<file path="src/rtl/add_sub_arbiter.sv">
// Two-requester arbiter in front of one registered add/subtract unit.
// Round-robin or fixed-priority grant, two-stage pipeline, response tagged with requester id.
module add_sub_arbiter #(
  parameter int WIDTH = 8,
  parameter bit RR    = 1'b1
) (
  input  logic             clk,
  input  logic             rst_n,
  input  logic             req0_valid,
  output logic             req0_ready,
  input  logic [WIDTH-1:0] req0_a,
  input  logic [WIDTH-1:0] req0_b,
  input  logic             req0_sel,
  input  logic             req1_valid,
  output logic             req1_ready,
  input  logic [WIDTH-1:0] req1_a,
  input  logic [WIDTH-1:0] req1_b,
  input  logic             req1_sel,
  output logic             rsp_valid,
  output logic             rsp_id,
  output logic [WIDTH-1:0] rsp_s,
  output logic             rsp_cout,
  output logic             rsp_ovf
);

  // Result packing: {ovf, cout, s}; subtraction is a + ~b + 1
  function automatic logic [WIDTH+1:0] addsub(input logic [WIDTH-1:0] a,
                                              input logic [WIDTH-1:0] b,
                                              input logic             sel);
    logic [WIDTH-1:0] bx;
    logic [WIDTH:0]   sum;
    logic             ovf;
    bx  = b ^ {WIDTH{sel}};
    sum = {1'b0, a} + {1'b0, bx} + {{WIDTH{1'b0}}, sel};
    ovf = (a[WIDTH-1] == bx[WIDTH-1]) && (sum[WIDTH-1] != a[WIDTH-1]);
    return {ovf, sum};
  endfunction

  logic             ptr_r;
  logic             gnt0_s;
  logic             gnt1_s;
  logic             xfer_s;
  logic [WIDTH-1:0] mux_a_s;
  logic [WIDTH-1:0] mux_b_s;
  logic             mux_sel_s;

  logic             s1_valid_r;
  logic             s1_id_r;
  logic [WIDTH-1:0] s1_a_r;
  logic [WIDTH-1:0] s1_b_r;
  logic             s1_sel_r;
  logic [WIDTH+1:0] s1_res_s;

  logic             rsp_valid_r;
  logic             rsp_id_r;
  logic [WIDTH-1:0] rsp_s_r;
  logic             rsp_cout_r;
  logic             rsp_ovf_r;

  // Grant: held off during reset, pointer breaks ties only when round-robin is enabled
  always_comb begin
    gnt0_s = 1'b0;
    gnt1_s = 1'b0;
    if (!rst_n) begin
      gnt0_s = 1'b0;
      gnt1_s = 1'b0;
    end else if (req0_valid && req1_valid) begin
      if ((RR == 1'b1) && ptr_r) begin
        gnt1_s = 1'b1;
      end else begin
        gnt0_s = 1'b1;
      end
    end else if (req0_valid) begin
      gnt0_s = 1'b1;
    end else if (req1_valid) begin
      gnt1_s = 1'b1;
    end else begin
      gnt0_s = 1'b0;
      gnt1_s = 1'b0;
    end
  end

  assign req0_ready = gnt0_s;
  assign req1_ready = gnt1_s;
  assign xfer_s     = gnt0_s | gnt1_s;

  // Operand select for the granted requester
  always_comb begin
    mux_a_s   = req0_a;
    mux_b_s   = req0_b;
    mux_sel_s = req0_sel;
    if (gnt1_s) begin
      mux_a_s   = req1_a;
      mux_b_s   = req1_b;
      mux_sel_s = req1_sel;
    end else begin
      mux_a_s   = req0_a;
      mux_b_s   = req0_b;
      mux_sel_s = req0_sel;
    end
  end

  // Round-robin pointer: favour the requester that was not just served
  always_ff @(posedge clk or negedge rst_n) begin
    if (!rst_n) begin
      ptr_r <= 1'b0;
    end else if ((RR == 1'b1) && xfer_s) begin
      ptr_r <= ~gnt1_s;
    end
  end

  // Stage 1: capture the granted operation
  always_ff @(posedge clk or negedge rst_n) begin
    if (!rst_n) begin
      s1_valid_r <= 1'b0;
      s1_id_r    <= 1'b0;
      s1_a_r     <= {WIDTH{1'b0}};
      s1_b_r     <= {WIDTH{1'b0}};
      s1_sel_r   <= 1'b0;
    end else begin
      s1_valid_r <= xfer_s;
      if (xfer_s) begin
        s1_id_r  <= gnt1_s;
        s1_a_r   <= mux_a_s;
        s1_b_r   <= mux_b_s;
        s1_sel_r <= mux_sel_s;
      end
    end
  end

  assign s1_res_s = addsub(s1_a_r, s1_b_r, s1_sel_r);

  // Stage 2: register the result; fields hold their last value between pulses
  always_ff @(posedge clk or negedge rst_n) begin
    if (!rst_n) begin
      rsp_valid_r <= 1'b0;
      rsp_id_r    <= 1'b0;
      rsp_s_r     <= {WIDTH{1'b0}};
      rsp_cout_r  <= 1'b0;
      rsp_ovf_r   <= 1'b0;
    end else begin
      rsp_valid_r <= s1_valid_r;
      if (s1_valid_r) begin
        rsp_id_r   <= s1_id_r;
        rsp_s_r    <= s1_res_s[WIDTH-1:0];
        rsp_cout_r <= s1_res_s[WIDTH];
        rsp_ovf_r  <= s1_res_s[WIDTH+1];
      end
    end
  end

  assign rsp_valid = rsp_valid_r;
  assign rsp_id    = rsp_id_r;
  assign rsp_s     = rsp_s_r;
  assign rsp_cout  = rsp_cout_r;
  assign rsp_ovf   = rsp_ovf_r;

endmodule

</file>
<file path="config.mk">
export PLATFORM = asap7
export DESIGN_NAME = add_sub_arbiter
export DESIGN_NICKNAME = d
export VERILOG_FILES = /design/src/rtl/add_sub_arbiter.sv
export SDC_FILE = /design/constraint.sdc
export NUM_CORES = 1
export LEC_CHECK = 0
export ABC_AREA = 1
export BUFFER_PORTS_ARGS = -buffer_cell BUFx2_ASAP7_75t_R
export CAP_MARGIN = 10
export CORE_MARGIN = 1.5
export CORE_UTILIZATION = 50
export CORNER = TC
export CTS_CLUSTER_SIZE = 30
export DETAILED_ROUTE_END_ITERATION = 10
export GPL_TIMING_DRIVEN = 0
export PLACE_DENSITY_LB_ADDON = 0.08
export SLEW_MARGIN = 20
export SYNTH_ARGS = -nofsm -noshare
export SYNTH_HDL_FRONTEND = slang
export SYNTH_SLANG_ARGS = --single-unit
export TNS_END_PERCENT = 100
</file>
<file path="constraint.sdc">
# times in ps, capacitances in fF
create_clock -name clk -period 268 [get_ports clk]
set_input_delay 13.4 -clock clk [delete_from_list [all_inputs] [get_ports clk]]
set_output_delay 13.4 -clock clk [all_outputs]
set_load 0.5 [all_outputs]
</file>
<file path="asap7_excerpts/config.mk">
# Some lines of asap7/config.mk
# A value set with ?= is a default, which the design's own settings replace.
export DONT_USE_CELLS          = *x1p*_ASAP7* *xp*_ASAP7*
export DONT_USE_CELLS          += SDF* ICG*
export PLACE_DENSITY ?= 0.60
export MIN_ROUTING_LAYER       ?= M2
export MIN_CLK_ROUTING_LAYER   ?= M4
export MAX_ROUTING_LAYER       ?= M7
</file>
<file path="asap7_excerpts/tech.lef">
# Some lines of asap7/lef/asap7_tech_1x_201209.lef
LAYER M1
  TYPE ROUTING ;
  DIRECTION VERTICAL ;
  PITCH 0.036 ;
  WIDTH 0.018 ;
END M1
LAYER M2
  TYPE ROUTING ;
  DIRECTION HORIZONTAL ;
  WIDTH 0.018 ;
  PITCH 0.045 0.036 ;
END M2
LAYER M3
  TYPE ROUTING ;
  DIRECTION VERTICAL ;
  PITCH 0.036 ;
  WIDTH 0.018 ;
END M3
LAYER M4
  TYPE ROUTING ;
  DIRECTION HORIZONTAL ;
  PITCH 0.048 ;
  WIDTH 0.024 ;
END M4
LAYER M5
  TYPE ROUTING ;
  DIRECTION VERTICAL ;
  PITCH 0.048 ;
  WIDTH 0.024 ;
END M5
LAYER M6
  TYPE ROUTING ;
  DIRECTION HORIZONTAL ;
  PITCH 0.064 ;
  WIDTH 0.032 ;
END M6
LAYER M7
  TYPE ROUTING ;
  DIRECTION VERTICAL ;
  PITCH 0.064 ;
  WIDTH 0.032 ;
  TYPE ROUTING ;
  DIRECTION VERTICAL ;
END M7
# Some lines of asap7/lef/asap7sc7p5t_28_R_1x_220121a.lef
SITE asap7sc7p5t
  CLASS CORE ;
  SIZE 0.054 BY 0.270 ;
END asap7sc7p5t
</file>
<file path="asap7_excerpts/setRC.tcl">
# Some lines of asap7/setRC.tcl
# Resistance in kohm and capacitance in fF, per um of wire. Final timing uses extracted values instead.
set_layer_rc -layer M2 -resistance 4.62311E-02 -capacitance 1.84542E-01
set_layer_rc -layer M3 -resistance 3.63251E-02 -capacitance 1.53955E-01
set_layer_rc -layer M4 -resistance 2.03083E-02 -capacitance 1.89434E-01
set_layer_rc -layer M5 -resistance 1.93005E-02 -capacitance 1.71593E-01
set_layer_rc -layer M6 -resistance 1.18619E-02 -capacitance 1.76146E-01
set_layer_rc -layer M7 -resistance 1.25311E-02 -capacitance 1.47030E-01
set_wire_rc -signal -resistance 3.23151E-02 -capacitance 1.73323E-01
set_wire_rc -clock -resistance 5.13971E-02 -capacitance 1.44549E-01
</file>
<file path="asap7_excerpts/cells.lib">
/* Excerpt of the cell library that the flow read, with its values unchanged. It holds, for a
   selection of cell families, the type with the most total area after synthesis of the first run.
   Some cells of the worst setup path after layout of the first run are included. Delay tables are
   given for some arcs of that path, cut to the rows and columns near its slews and loads. Where
   several tables fit an arc's edges, the slowest sets its delay; tables that set no delay on this
   path are left out. Units and nominal conditions, the same in each file, are given once. Other
   cells, attributes and tables are omitted. */
/* asap7/lib/NLDM/asap7sc7p5t_AO_RVT_TT_nldm_211120.lib.gz */
library (asap7sc7p5t_AO_RVT_TT_nldm_211120) {
  delay_model : table_lookup;
  capacitive_load_unit (1,ff);
  leakage_power_unit : "1pW";
  time_unit : "1ps";
  voltage_unit : "1V";
  nom_temperature : 25;
  nom_voltage : 0.7;
  operating_conditions (PVT_0P7V_25C) {
    process : 1;
    temperature : 25;
    voltage : 0.7;
  }
  lu_table_template (delay_template_7x7_x1) {
    variable_1 : input_net_transition;
    variable_2 : total_output_net_capacitance;
  }
  cell (AOI21x1_ASAP7_75t_R) {
    area : 0.11664;
    pin (Y) {
      direction : output;
      function : "(!A1 * !B) + (!A2 * !B)";
      timing () {
        related_pin : "A2";
        timing_sense : negative_unate;
        timing_type : combinational;
        cell_rise (delay_template_7x7_x1) {
          index_1 ("5, 10, 20, 40");
          index_2 ("0.36, 0.72, 1.44");
          values ( \
            "8.81627, 10.2534, 13.0825", \
            "10.205, 11.6247, 14.4887", \
            "12.4691, 14.1163, 17.1697", \
            "15.6743, 17.6764, 21.3561" \
          );
        }
      }
    }
    pin (A1) {
      direction : input;
      capacitance : 1.11252;
      rise_capacitance : 1.09883;
      fall_capacitance : 1.11252;
    }
    pin (A2) {
      direction : input;
      capacitance : 0.963289;
      rise_capacitance : 0.963289;
      fall_capacitance : 0.962465;
    }
    pin (B) {
      direction : input;
      capacitance : 1.13437;
      rise_capacitance : 1.13437;
      fall_capacitance : 1.1324;
    }
  }
}
/* asap7/lib/NLDM/asap7sc7p5t_INVBUF_RVT_TT_nldm_220122.lib.gz */
library (asap7sc7p5t_INVBUF_RVT_TT_nldm_211120) {
  lu_table_template (delay_template_7x7_x1) {
    variable_1 : input_net_transition;
    variable_2 : total_output_net_capacitance;
  }
  cell (INVx1_ASAP7_75t_R) {
    area : 0.04374;
    pin (Y) {
      direction : output;
      function : "!A";
      timing () {
        related_pin : "A";
        timing_sense : negative_unate;
        timing_type : combinational;
        cell_fall (delay_template_7x7_x1) {
          index_1 ("40, 80");
          index_2 ("0.72, 1.44");
          values ( \
            "13.269, 17.8226", \
            "17.3575, 23.7179" \
          );
        }
      }
    }
    pin (A) {
      direction : input;
      capacitance : 0.619928;
      rise_capacitance : 0.619928;
      fall_capacitance : 0.619647;
    }
  }
}
/* asap7/lib/NLDM/asap7sc7p5t_OA_RVT_TT_nldm_211120.lib.gz */
library (asap7sc7p5t_OA_RVT_TT_nldm_211120) {
  cell (OAI21x1_ASAP7_75t_R) {
    area : 0.11664;
    leakage_power () {
      value : 140.085;
    }
    pin (Y) {
      direction : output;
      function : "(!A1 * !A2) + (!B)";
    }
    pin (A1) {
      direction : input;
      capacitance : 1.1124;
      rise_capacitance : 1.1124;
      fall_capacitance : 1.09705;
    }
    pin (A2) {
      direction : input;
      capacitance : 0.952497;
      rise_capacitance : 0.952497;
      fall_capacitance : 0.952422;
    }
    pin (B) {
      direction : input;
      capacitance : 1.25069;
      rise_capacitance : 1.24855;
      fall_capacitance : 1.25069;
    }
  }
}
/* asap7/lib/NLDM/asap7sc7p5t_SEQ_RVT_TT_nldm_220123.lib */
library (asap7sc7p5t_SEQ_RVT_TT_nldm_220123) {
  cell (DFFASRHQNx1_ASAP7_75t_R) {
    area : 0.37908;
    leakage_power () {
      value : 288.555;
    }
    pin (QN) {
      direction : output;
      function : "IQN";
    }
    pin (CLK) {
      direction : input;
      capacitance : 0.462899;
      rise_capacitance : 0.462899;
      fall_capacitance : 0.461096;
    }
    pin (D) {
      direction : input;
      capacitance : 0.561679;
      rise_capacitance : 0.561679;
      fall_capacitance : 0.558755;
    }
    pin (RESETN) {
      direction : input;
      capacitance : 0.73979;
      rise_capacitance : 0.73979;
      fall_capacitance : 0.737324;
    }
    pin (SETN) {
      direction : input;
      capacitance : 1.07945;
      rise_capacitance : 1.07724;
      fall_capacitance : 1.07945;
    }
    ff (IQN,IQNN) {
      clear : "!SETN";
      clocked_on : "CLK";
      next_state : "!D";
      preset : "!RESETN";
    }
  }
}
/* asap7/lib/NLDM/asap7sc7p5t_SIMPLE_RVT_TT_nldm_211120.lib.gz */
library (asap7sc7p5t_SIMPLE_RVT_TT_nldm_211120) {
  lu_table_template (delay_template_7x7_x1) {
    variable_1 : input_net_transition;
    variable_2 : total_output_net_capacitance;
  }
  cell (NAND2x1_ASAP7_75t_R) {
    area : 0.08748;
    pin (Y) {
      direction : output;
      function : "(!A) + (!B)";
      timing () {
        related_pin : "B";
        timing_sense : negative_unate;
        timing_type : combinational;
        cell_fall (delay_template_7x7_x1) {
          index_1 ("10, 20, 40");
          index_2 ("0.72, 1.44");
          values ( \
            "8.14373, 10.2745", \
            "10.2158, 13.1088", \
            "12.9037, 16.8992" \
          );
        }
      }
    }
    pin (A) {
      direction : input;
      capacitance : 0.990183;
      rise_capacitance : 0.990183;
      fall_capacitance : 0.953971;
    }
    pin (B) {
      direction : input;
      capacitance : 0.990331;
      rise_capacitance : 0.988843;
      fall_capacitance : 0.990331;
    }
  }
  cell (NOR2x1_ASAP7_75t_R) {
    area : 0.08748;
    leakage_power () {
      value : 82.0628;
    }
    pin (Y) {
      direction : output;
      function : "(!A * !B)";
    }
    pin (A) {
      direction : input;
      capacitance : 1.00136;
      rise_capacitance : 0.963743;
      fall_capacitance : 1.00136;
    }
    pin (B) {
      direction : input;
      capacitance : 1.01718;
      rise_capacitance : 1.01718;
      fall_capacitance : 1.01471;
    }
  }
  cell (XOR2x1_ASAP7_75t_R) {
    area : 0.17496;
    pin (Y) {
      direction : output;
      function : "(A * !B) + (!A * B)";
      timing () {
        related_pin : "A";
        timing_sense : positive_unate;
        timing_type : combinational;
        when : "!B";
        cell_fall (delay_template_7x7_x1) {
          index_1 ("10, 20");
          index_2 ("2.88, 5.76");
          values ( \
            "29.4054, 35.0159", \
            "31.9587, 37.5857" \
          );
        }
      }
    }
    pin (A) {
      direction : input;
      capacitance : 1.519;
      rise_capacitance : 1.519;
      fall_capacitance : 1.50278;
    }
    pin (B) {
      direction : input;
      capacitance : 1.52258;
      rise_capacitance : 1.52258;
      fall_capacitance : 1.4808;
    }
  }
}
</file>
* The excerpt's cells in the synthesized netlist of the first run
Cells by type:
- DFFASRHQNx1 | number 32, total area 12.131 sq um
- NOR2x1 | number 26, total area 2.274 sq um
- OAI21x1 | number 17, total area 1.983 sq um
- AOI21x1 | number 13, total area 1.516 sq um
- INVx1 | number 34, total area 1.487 sq um
- NAND2x1 | number 13, total area 1.137 sq um
- XOR2x1 | number 3, total area 0.525 sq um
- types not in the excerpt (20) | number 80, total area 9.419 sq um
- total | number 218, total area 30.472 sq um

* Cell delays on the worst setup path of the routed design of the first run
Loads are pin plus wire capacitance. Wire resistance can move a delay away from a plain table lookup.
Launch: kind flip-flop to flip-flop, launch clock arrival 50.9 ps
Arc by arc:
- DFFASRHQNx1 | timing arc CLK->QN, edges rise->fall, input wire delay 0.0 ps, input transition 30.1 ps, output load 1.23 fF, cell delay 64.3 ps
- BUFx12 | timing arc A->Y, edges fall->fall, input wire delay 0.0 ps, input transition 25.5 ps, output load 10.41 fF, cell delay 32.6 ps
- XOR2x1 | timing arc A->Y, edges fall->fall, input wire delay 2.1 ps, input transition 17.4 ps, output load 3.19 fF, cell delay 31.8 ps
- XOR2x2 | timing arc A->Y, edges fall->rise, input wire delay 0.3 ps, input transition 30.5 ps, output load 4.60 fF, cell delay 47.3 ps
- NAND2x1 | timing arc B->Y, edges rise->fall, input wire delay 0.3 ps, input transition 27.2 ps, output load 1.04 fF, cell delay 12.6 ps
- OAI21x1 | timing arc A2->Y, edges fall->rise, input wire delay 0.1 ps, input transition 14.3 ps, output load 3.39 fF, cell delay 23.3 ps
- INVx1 | timing arc A->Y, edges rise->fall, input wire delay 0.2 ps, input transition 41.0 ps, output load 0.68 fF, cell delay 13.1 ps
- OR3x1 | timing arc A->Y, edges fall->fall, input wire delay 0.1 ps, input transition 14.0 ps, output load 1.05 fF, cell delay 29.6 ps
- AOI21x1 | timing arc A2->Y, edges fall->rise, input wire delay 0.1 ps, input transition 14.2 ps, output load 0.61 fF, cell delay 12.2 ps
At the end point: data arrival time 320.6 ps, required time 302.5 ps, setup slack -18.1 ps

==> flow_summary.yaml, run 1 <==
outcome:
  status: "finished, violations left"
  failed_checks: "setup timing"
finish:
  fin_util_pct: 73.1
  antennaDiodeCount: 0
  syn2layout_area_growth_pct: 41.0
  nNetsFinal: 413
  mostFrequentLayoutCells: "BUFx2, INVx1, DFFASRHQNx1, TIEHIx1, NOR2x1"
  nFillCells: 300
  final_common_cell: "BUFx2"
  drive_gt1_share_pct: 44.7
critical_path:
  startpoint_type: "flop"
  worstRegToRegCells: 8
  path_buf_inv: 2
  crit_chain: "BUFx12 > XOR2x1 > XOR2x2 > NAND2x1 > OAI21x1 > INVx1 > OR3x1 > AOI21x1"
  cpMaxStageDelayCell: "DFFASRHQNx1"
  cp.depth: 8
  end_kind: "flop"
  cp_max_fo: 9
  max_stage_delay_ps: 64
  critical_path_required_ps: 303
  path_delay_family: "XOR/XNOR gates"
  worst-endpoint-arrival_ps: 321
  path_class: "reg -> reg"
sta:
  fin_crit_ps: 286
  setup_viol: 8
  period_share_pct: 107
  fin_skew_ps: 4.45
  drv_slew: 0
  fmax_mhz: 3500
  rsz0062_at_grt: "yes"
  tightest_slew_ps: 144
  hold_viol_final: 0
  setup_slack_ps: -18.1
  tns_ps: -84.7
  maxSlewHeadroom_pct: 55.1
power_and_ir_drop:
  leakage_uw: 0.0287
  sequentialPowerShare_pct: 30.3
  combPwrFrac_pct: 55.0
  clkPwrFrac_pct: 14.6
  power_uw: 628
  switchingPower_uw: 241
  intPower_uw: 387
  sw_frac_of_total_pct: 38.4
  peakVddDrop_uv: 3260
  pwr_density_cell_nw_per_um2: 14600
hold_path:
  hold_class: "in -> async"
cts:
  cts_max_path_buffers: 2
  h-tree-depth: 2
  insertion_delay_ps: 52
  cts_inserted_buffers: 5
  cts.clk_slew.worst_paths_ps: 31
  root_buffer: "BUFx2"
  cts_sinks: 32
  cts_tree: "done"
drt:
  wirelength_m2_um: 206
  top_layer: "M5"
  drc: 0
  vias_per_cell: 5.56
  drt_pass1_iterations: 4
  antenna_left: 0
  drt_iter0_drc: 50
  post_drt_wl_per_cell_um: 1.41
  wl_um: 605
  num_vias: 2392
  wl_m4_um: 80
  m3_length_um: 292
floorplanning:
  fp-row-count: 28
  die_x_um: 10.8
  start_util_pct: 51.8
  dieArea_um2: 117
  fp.dieH_um: 10.8
  ios: 52
  core_area_um2: 58.8
grt:
  grt_pass1_wl_um: 1020
  grt_pass1_vias: 2346
  grt_max_degree: 33
  grtUsageTotal_pct: 6.91
  grt-ovfl-total: 0
synthesis:
  ys_seq_elements: 32
  synthCells: 218
  yosys.cell_types.count: 27
  synth_largest_area_cell: "DFFASRHQNx1"
  avgSynthCellArea_um2: 0.140
  yosys-top-cells-area: "DFFASRHQNx1, NOR2x1, OAI21x1"
  ys_seq_area_share_pct: 39.8
  ys_warn_count: 1
  synth_area_um2: 30.5
  yosysTopAreaCellShare_pct: 39.8
job:
  maxCapViolations: 0
placement:
  place_congestion: 0.531
  io_buffers: 51
  dp_slack_ps: -35.0
  dpl.hpwl_um: 449
==> area by class of cell <==
cell class	instances	area, µm²	area share [%]
Multi-Input combinational cell	141	15.7	36.5
Sequential cell	32	12.1	28.2
Timing Repair Buffer	118	8.76	20.4
Inverter	37	1.71	3.97
Tap cell	56	1.63	3.80
Tie cell	32	1.40	3.26
Buffer	7	0.933	2.17
Clock buffer	7	0.714	1.66
==> repair_timing <==
item | CTS | global route
setup buffers | 8 | 3
hold endpoints to repair | 49 | 0
setup endpoints to repair | 6 | 12
resized for setup | 1 | 2
gates cloned | 0 | 0
pin swaps | 6 | 2
hold buffers | 56 | 0
==> power by group through the flow <==
stage / combinational (µW) / sequential [µW] / clock, µW
3_5_place_dp: 303 / 195 / 0
5_1_grt: 365 / 193 / 95.9
3_3_place_gp: 300 / 194 / 0
2_1_floorplan: 249 / 192 / 0
6_report: 346 / 190 / 91.8
4_1_cts: 340 / 191 / 92.5
==> final timing paths <==
kind,start,to,slack [ps]
min in group clk,req0_a[2],s1_a_r[2]$_DFFE_PN0P_,12
worst min-delay path,rst_n,s1_b_r[2]$_DFFE_PN0P_,0.09
worst max-delay path,s1_sel_r$_DFFE_PN0P_,rsp_cout$_DFFE_PN0P_,-18
max in group asynchronous,rst_n,s1_b_r[7]$_DFFE_PN0P_,231
worst max register to register,s1_sel_r$_DFFE_PN0P_,rsp_cout$_DFFE_PN0P_,-18
worst min register to register,rsp_s[3]$_DFFE_PN0P_,rsp_s[3]$_DFFE_PN0P_,57
==> synth_stat cells (all sizes together) <==
library cell  number
XNOR2              2
AND2               7
OAI22              6
AO22               6
OR3                1
AO32               2
FA                 1
OAI21             17
NOR2              26
OA211              2
AOI21             13
BUF                7
AO221              4
DFFASRHQN         32
AO21              19
INV               37
TIEHI              1
XOR2              13
NAND2             17
OA21               1
OR2                4
==> routing by layer <==
metal | vias up | track usage (%)
M1 | 977 | -
M2 | 1264 | 12.9
M3 | 122 | 14.2
M4 | 29 | 4.15
M5 | 0 | 2.53
M6 | 0 | 0
M7 | - | 0
==> worst register-to-register path, stage by stage (launching register included) <==
cell and delay [ps]:
DFFASRHQNx1 64, BUFx12 33, XOR2x1 34, XOR2x2 48, NAND2x1 13, OAI21x1 23
INVx1 13, OR3x1 30, AOI21x1 12
==> cells by family after synthesis <==
kind of cell | share of synthesized area [%]
AO/OA/AOI/OAI | 26.2
XOR/XNOR | 8.04
adder cells (fa/ha/maj) | 0.670
buffers and inverters | 8.61
flip-flops | 39.8
other | 0.144
AND/OR/NAND/NOR | 16.6
==> flip-flops by register name, indices dropped and copies added (netlist names) <==
signal	count
rsp_valid	1
ptr_r	1
s1_valid_r	1
rsp_id	1
s1_a_r	8
s1_sel_r	1
rsp_cout	1
s1_id_r	1
rsp_ovf	1
s1_b_r	8
rsp_s	8
==> stage by stage <==
step / area [µm²] / hold WS [ps] / cells
2_1_floorplan: 31.8 / -7.76 / 249
3_3_place_gp: 37.1 / 37.9 / 356
3_5_place_dp: 37.1 / 38.3 / 356
4_1_cts: 42.7 / 3.08 / 427
5_1_grt: 43.0 / 1.89 / 430
6_report: 43.0 / 0.0913 / 430
Power figures use the tool's default switching activity.
==> run 2, diff against run 1 <==
--- a/config.mk
+++ b/config.mk
@@ -14,7 +14,7 @@
 export CTS_CLUSTER_SIZE = 30
 export DETAILED_ROUTE_END_ITERATION = 10
 export GPL_TIMING_DRIVEN = 0
-export PLACE_DENSITY_LB_ADDON = 0.08
+export PLACE_DENSITY = 0.84
 export SLEW_MARGIN = 20
 export SYNTH_ARGS = -nofsm -noshare
 export SYNTH_HDL_FRONTEND = slang
==> flow_summary.yaml, run 2 (synthesized netlist as in run 1, its figures left out) <==
sta:
  rsz0062_at_grt: "yes"
  hold_viol_final: 2
  setup_viol: 8
  fin_skew_ps: 5.47
  hold_ws_ps: -0.794
  period_share_pct: 108
  maxSlewHeadroom_pct: 54.2
  setup_slack_ps: -21.0
  tns_ps: -104
  fmax_mhz: 3460
  tightest_slew_ps: 146
  drv_slew: 0
  fin_crit_ps: 289
placement:
  dpl.hpwl_um: 457
  dpl.cell_count: 356
  placed_cell_area_um2: 37.1
  place_congestion: 0.508
  io_buffers: 51
finish:
  syn2layout_area_growth_pct: 41.1
  final_area_um2: 43.0
  finalNonFillerCells: 430
  antennaDiodeCount: 0
  nNetsFinal: 413
  drive_gt1_share_pct: 44.9
  mostFrequentLayoutCells: "BUFx2, INVx1, DFFASRHQNx1, TIEHIx1, NOR2x1"
  final_common_cell: "BUFx2"
critical_path:
  critPathCapture: "rsp_cout$_DFFE_PN0P_"
  reg2reg_from: "s1_sel_r$_DFFE_PN0P_"
  r2r_end: "rsp_cout$_DFFE_PN0P_"
  path_class: "reg -> reg"
  startpoint_type: "flop"
  cp_max_fo: 10
  critical_path_required_ps: 300
  regToRegSetupSlack_ps: -21
  worstRegToRegCells: 8
  end_kind: "flop"
  critPathLaunch: "s1_sel_r$_DFFE_PN0P_"
  worst-endpoint-arrival_ps: 321
grt:
  grtUsageTotal_pct: 7.56
  grt_pass1_vias: 2403
  grt_max_degree: 33
  grt_pass1_wl_um: 1110
  grt-ovfl-total: 0
power_and_ir_drop:
  peakVddDrop_uv: 3650
  leakage_uw: 0.0287
  power_uw: 626
  pwr_density_cell_nw_per_um2: 14600
drt:
  drt_pass1_iterations: 5
  wl_m4_um: 76
  drc: 0
  wirelength_m2_um: 217
  vias_per_cell: 5.69
  post_drt_wl_per_cell_um: 1.56
  antenna_left: 0
  num_vias: 2445
  wl_um: 671
  m3_length_um: 358
  drt_iter0_drc: 53
cts:
  cts_inserted_buffers: 5
  root_buffer: "BUFx2"
  cts_tree: "done"
  cts.clk_slew.worst_paths_ps: 32
  h-tree-depth: 2
  cts_max_path_buffers: 2
  cts_sinks: 32
  insertion_delay_ps: 51
floorplanning:
  start_util_pct: 51.8
  core_area_um2: 58.8
  fp-row-count: 28
  die_x_um: 10.8
  fp.dieH_um: 10.8
  ios: 52
  dieArea_um2: 117
outcome:
  status: "finished, violations left"
  failed_checks: "hold timing, setup timing"
hold_path:
  hold_class: "in -> async"
job:
  maxCapViolations: 0
## run 2: cell types whose count changed in the layout (fill, tap and decap cells not counted), sizes merged
cell and change:
INV +1, BUF -1
## run 2: worst min path at each step
stage | startpoint | to | slack, ps
5_1_grt | rst_n | s1_b_r[0]$_DFFE_PN0P_ | 2
2_1_floorplan | rst_n | ptr_r$_DFFE_PN0P_ | -8
6_report | rst_n | s1_b_r[0]$_DFFE_PN0P_ | -0.8
3_3_place_gp | req1_b[2] | s1_b_r[2]$_DFFE_PN0P_ | 38
3_5_place_dp | req1_b[0] | s1_b_r[0]$_DFFE_PN0P_ | 38
4_1_cts | rst_n | s1_sel_r$_DFFE_PN0P_ | 3
## run 2: final cells by class
class / count / area (µm²)
clock inverters: 1 / 0.0875
repair buffers: 118 / 8.76
well taps: 56 / 1.63
inverters: 37 / 1.71
clock buffers: 6 / 0.569
flip-flops and latches: 32 / 12.1
multi-input cells: 141 / 15.7
plain buffers: 7 / 0.962
tie cells: 32 / 1.40
fillers: 271 / 15.8
## run 2: metal layers
layer	GRT usage [%]	vias to the layer above	share of wire, %
M1	-	980	-
M2	14.6	1291	32
M3	16.7	153	53
M4	3.15	21	11
M5	2.13	0	2.7
M6	0	0	0
M7	0	-	0
## run 2: worst max-delay path, stage by stage (launching register included)
cell	delay, ps
DFFASRHQNx1	66
BUFx12	34
XOR2x1	32
XOR2x2	46
NAND2x1	12
OAI21x1	23
INVx1	13
OR3x1	30
AOI21x1	13
## run 2: power by group
group	leakage, µW	internal [µW]	total, µW	switching (µW)
Combinational	0.0225	175	351	176
Clock	0.000750	36.4	84.1	47.7
Sequential	0.00552	169	191	21.6
Total	0.0287	381	626	246
## run 2: through the flow
stage	hold slack, ps	util, %	setup slack [ps]
floorplan	-7.76	-	-8.88
global placement	37.8	63.2	-31.1
detailed placement	38.2	63.2	-34.2
CTS	3.03	72.9	-17.9
global route	1.82	73.1	-29.2
finish	-0.794	73.1	-21.0
## run 2: repair_timing
item	in CTS	in global routing
endpoints found under the setup margin	6	12
hold buffers	56	0
cloned	0	0
resized for setup	2	3
setup buffers	10	1
endpoints found under the hold margin	49	0
pin swaps	9	1
==> run 3, diff against run 2 <==
--- a/config.mk
+++ b/config.mk
@@ -9,12 +9,12 @@
 export BUFFER_PORTS_ARGS = -buffer_cell BUFx2_ASAP7_75t_R
 export CAP_MARGIN = 10
 export CORE_MARGIN = 1.5
-export CORE_UTILIZATION = 50
+export CORE_UTILIZATION = 55
 export CORNER = TC
 export CTS_CLUSTER_SIZE = 30
 export DETAILED_ROUTE_END_ITERATION = 10
-export GPL_TIMING_DRIVEN = 0
-export PLACE_DENSITY = 0.84
+export GPL_TIMING_DRIVEN = 1
+export PLACE_DENSITY = 0.87
 export SLEW_MARGIN = 20
 export SYNTH_ARGS = -nofsm -noshare
 export SYNTH_HDL_FRONTEND = slang
==> constraint.sdc (replaced) <==
# times in ps, capacitances in fF
create_clock -name clk -period 330 [get_ports clk]
set_input_delay 16.5 -clock clk [delete_from_list [all_inputs] [get_ports clk]]
set_output_delay 16.5 -clock clk [all_outputs]
set_load 0.5 [all_outputs]
==> flow_summary.yaml, run 3 (synthesized netlist as in run 1, its figures left out) <==
power_and_ir_drop:
  leakage_uw: 0.0254
  power_uw: 477
  pwr_density_cell_nw_per_um2: 11900
  peakVddDrop_uv: 2850
outcome:
  status: "finished, final reports clean"
critical_path:
  crit_chain: "BUFx3 > XOR2x1 > XOR2x2 > NAND2x2 > NOR2x1 > NAND2x2 > AOI21x1 > OAI21x1 > NAND2x2"
  end_kind: "flop"
  path_buf_inv: 1
  cp_max_fo: 8
  worst-endpoint-arrival_ps: 337
  path_class: "reg -> reg"
  startpoint_type: "flop"
  cpMaxStageDelayCell: "DFFASRHQNx1"
  crit_top_cell: "NAND2x2"
  max_stage_delay_ps: 73
  critical_path_required_ps: 363
  path_delay_family: "XOR/XNOR gates"
grt:
  grt_max_degree: 33
  grt_pass1_wl_um: 990
  grt_pass1_vias: 2200
  grtUsageTotal_pct: 6.96
  grt-ovfl-total: 0
finish:
  final_common_cell: "BUFx2"
  mostFrequentLayoutCells: "BUFx2, INVx1, DFFASRHQNx1, TIEHIx1, NOR2x1"
  nFillCells: 276
  finalNonFillerCells: 399
  final_area_um2: 40.2
  nNetsFinal: 384
  antennaDiodeCount: 0
  drive_gt1_share_pct: 39.4
  syn2layout_area_growth_pct: 31.8
sta:
  fmax_mhz: 3280
  tightest_slew_ps: 116
  tns_ps: 0
  fin_crit_ps: 304
  maxSlewHeadroom_pct: 63.9
  hold_viol_final: 0
  fin_skew_ps: 4.10
  rsz0062_at_grt: "no"
  drv_slew: 0
  period_share_pct: 92.3
  setup_viol: 0
  hold_ws_ps: 2.58
drt:
  wl_um: 593
  num_vias: 2328
  post_drt_wl_per_cell_um: 1.49
  drc: 0
  antenna_left: 0
  drt_pass1_iterations: 4
  vias_per_cell: 5.83
  drt_iter0_drc: 64
floorplanning:
  dieArea_um2: 109
  ios: 52
  core_area_um2: 53.9
  fp.dieH_um: 10.4
  start_util_pct: 56.5
  fp-row-count: 27
  die_x_um: 10.4
cts:
  cts.clk_slew.worst_paths_ps: 29
  cts_inserted_buffers: 5
  root_buffer: "BUFx2"
  cts_tree: "done"
  h-tree-depth: 2
  post-cts-setup-buffers: 0
  insertion_delay_ps: 51
  cts_sinks: 32
  cts_max_path_buffers: 2
hold_path:
  hold_class: "in -> reg"
placement:
  dpl.hpwl_um: 451
  place_congestion: 0.518
  placed_cell_area_um2: 36.5
  dpl.cell_count: 351
  io_buffers: 51
job:
  maxCapViolations: 0
-- run 3: cell count changes in the layout (fill, tap and decap cells not counted), sizes merged --
cell and delta:
BUF -28, INV -1
-- run 3: final cells by class --
| class | instances | area [µm²] | area share, % |
|---|---|---|---|
| Multi-Input combinational cell | 141 | 15.7 | 39.0 |
| Sequential cell | 32 | 12.1 | 30.2 |
| Timing Repair Buffer | 96 | 7.06 | 17.6 |
| Inverter | 37 | 1.68 | 4.18 |
| Tap cell | 54 | 1.57 | 3.92 |
| Tie cell | 32 | 1.40 | 3.49 |
| Clock buffer | 7 | 0.642 | 1.60 |
-- run 3: path summary, 6_finish.rpt --
check	endpoint	slack (ps)	cells past startpoint	start
hold / removal	s1_a_r[6]$_DFFE_PN0P_	3	3	req1_a[6]
min in group asynchronous	s1_b_r[3]$_DFFE_PN0P_	12	3	rst_n
setup reg to reg	rsp_s[7]$_DFFE_PN0P_	26	9	s1_sel_r$_DFFE_PN0P_
hold reg to reg	rsp_s[3]$_DFFE_PN0P_	57	1	rsp_s[3]$_DFFE_PN0P_
max in group asynchronous	rsp_s[5]$_DFFE_PN0P_	288	3	rst_n
setup / recovery	rsp_s[7]$_DFFE_PN0P_	26	9	s1_sel_r$_DFFE_PN0P_
-- run 3: tightest hold or removal path, delay by kind of cell --
kind / cells / cell delay (ps)
AOI/OAI and AO/OA: 1 / 19
buffers and inverters: 1 / 15
and+or+nand+nor: 1 / 21
-- run 3: timing repair --
action                                  in CTS  in global routing
endpoints found under the setup margin       0                  0
hold endpoints to repair                    49                  2
gates resized for setup                      0                  0
hold buffers                                39                  2
-- run 3: metrics by stage --
stage	util, %	setup slack (ps)
floorplan	-	49.9
global placement	67.7	30.6
detailed placement	67.7	26.7
CTS	74.2	24.0
global route	74.5	10.8
finish	74.5	25.5
-- run 3: report_power, final --
group          total (µW)  internal [µW]  switching, µW
registers             155            137           17.7
logic                 255            119            136
clock network        67.5           31.0           36.5
-- run 3: routing by layer --
| metal | up-vias | GRT usage (%) | wire, µm |
|---|---|---|---|
| M6 | 0 | 0 | 0 |
| M2 | 1213 | 13.5 | 192 |
| M5 | 0 | 2.11 | 20 |
| M7 | - | 0 | 0 |
| M1 | 919 | - | - |
| M3 | 175 | 14.6 | 291 |
| M4 | 21 | 3.69 | 88 |
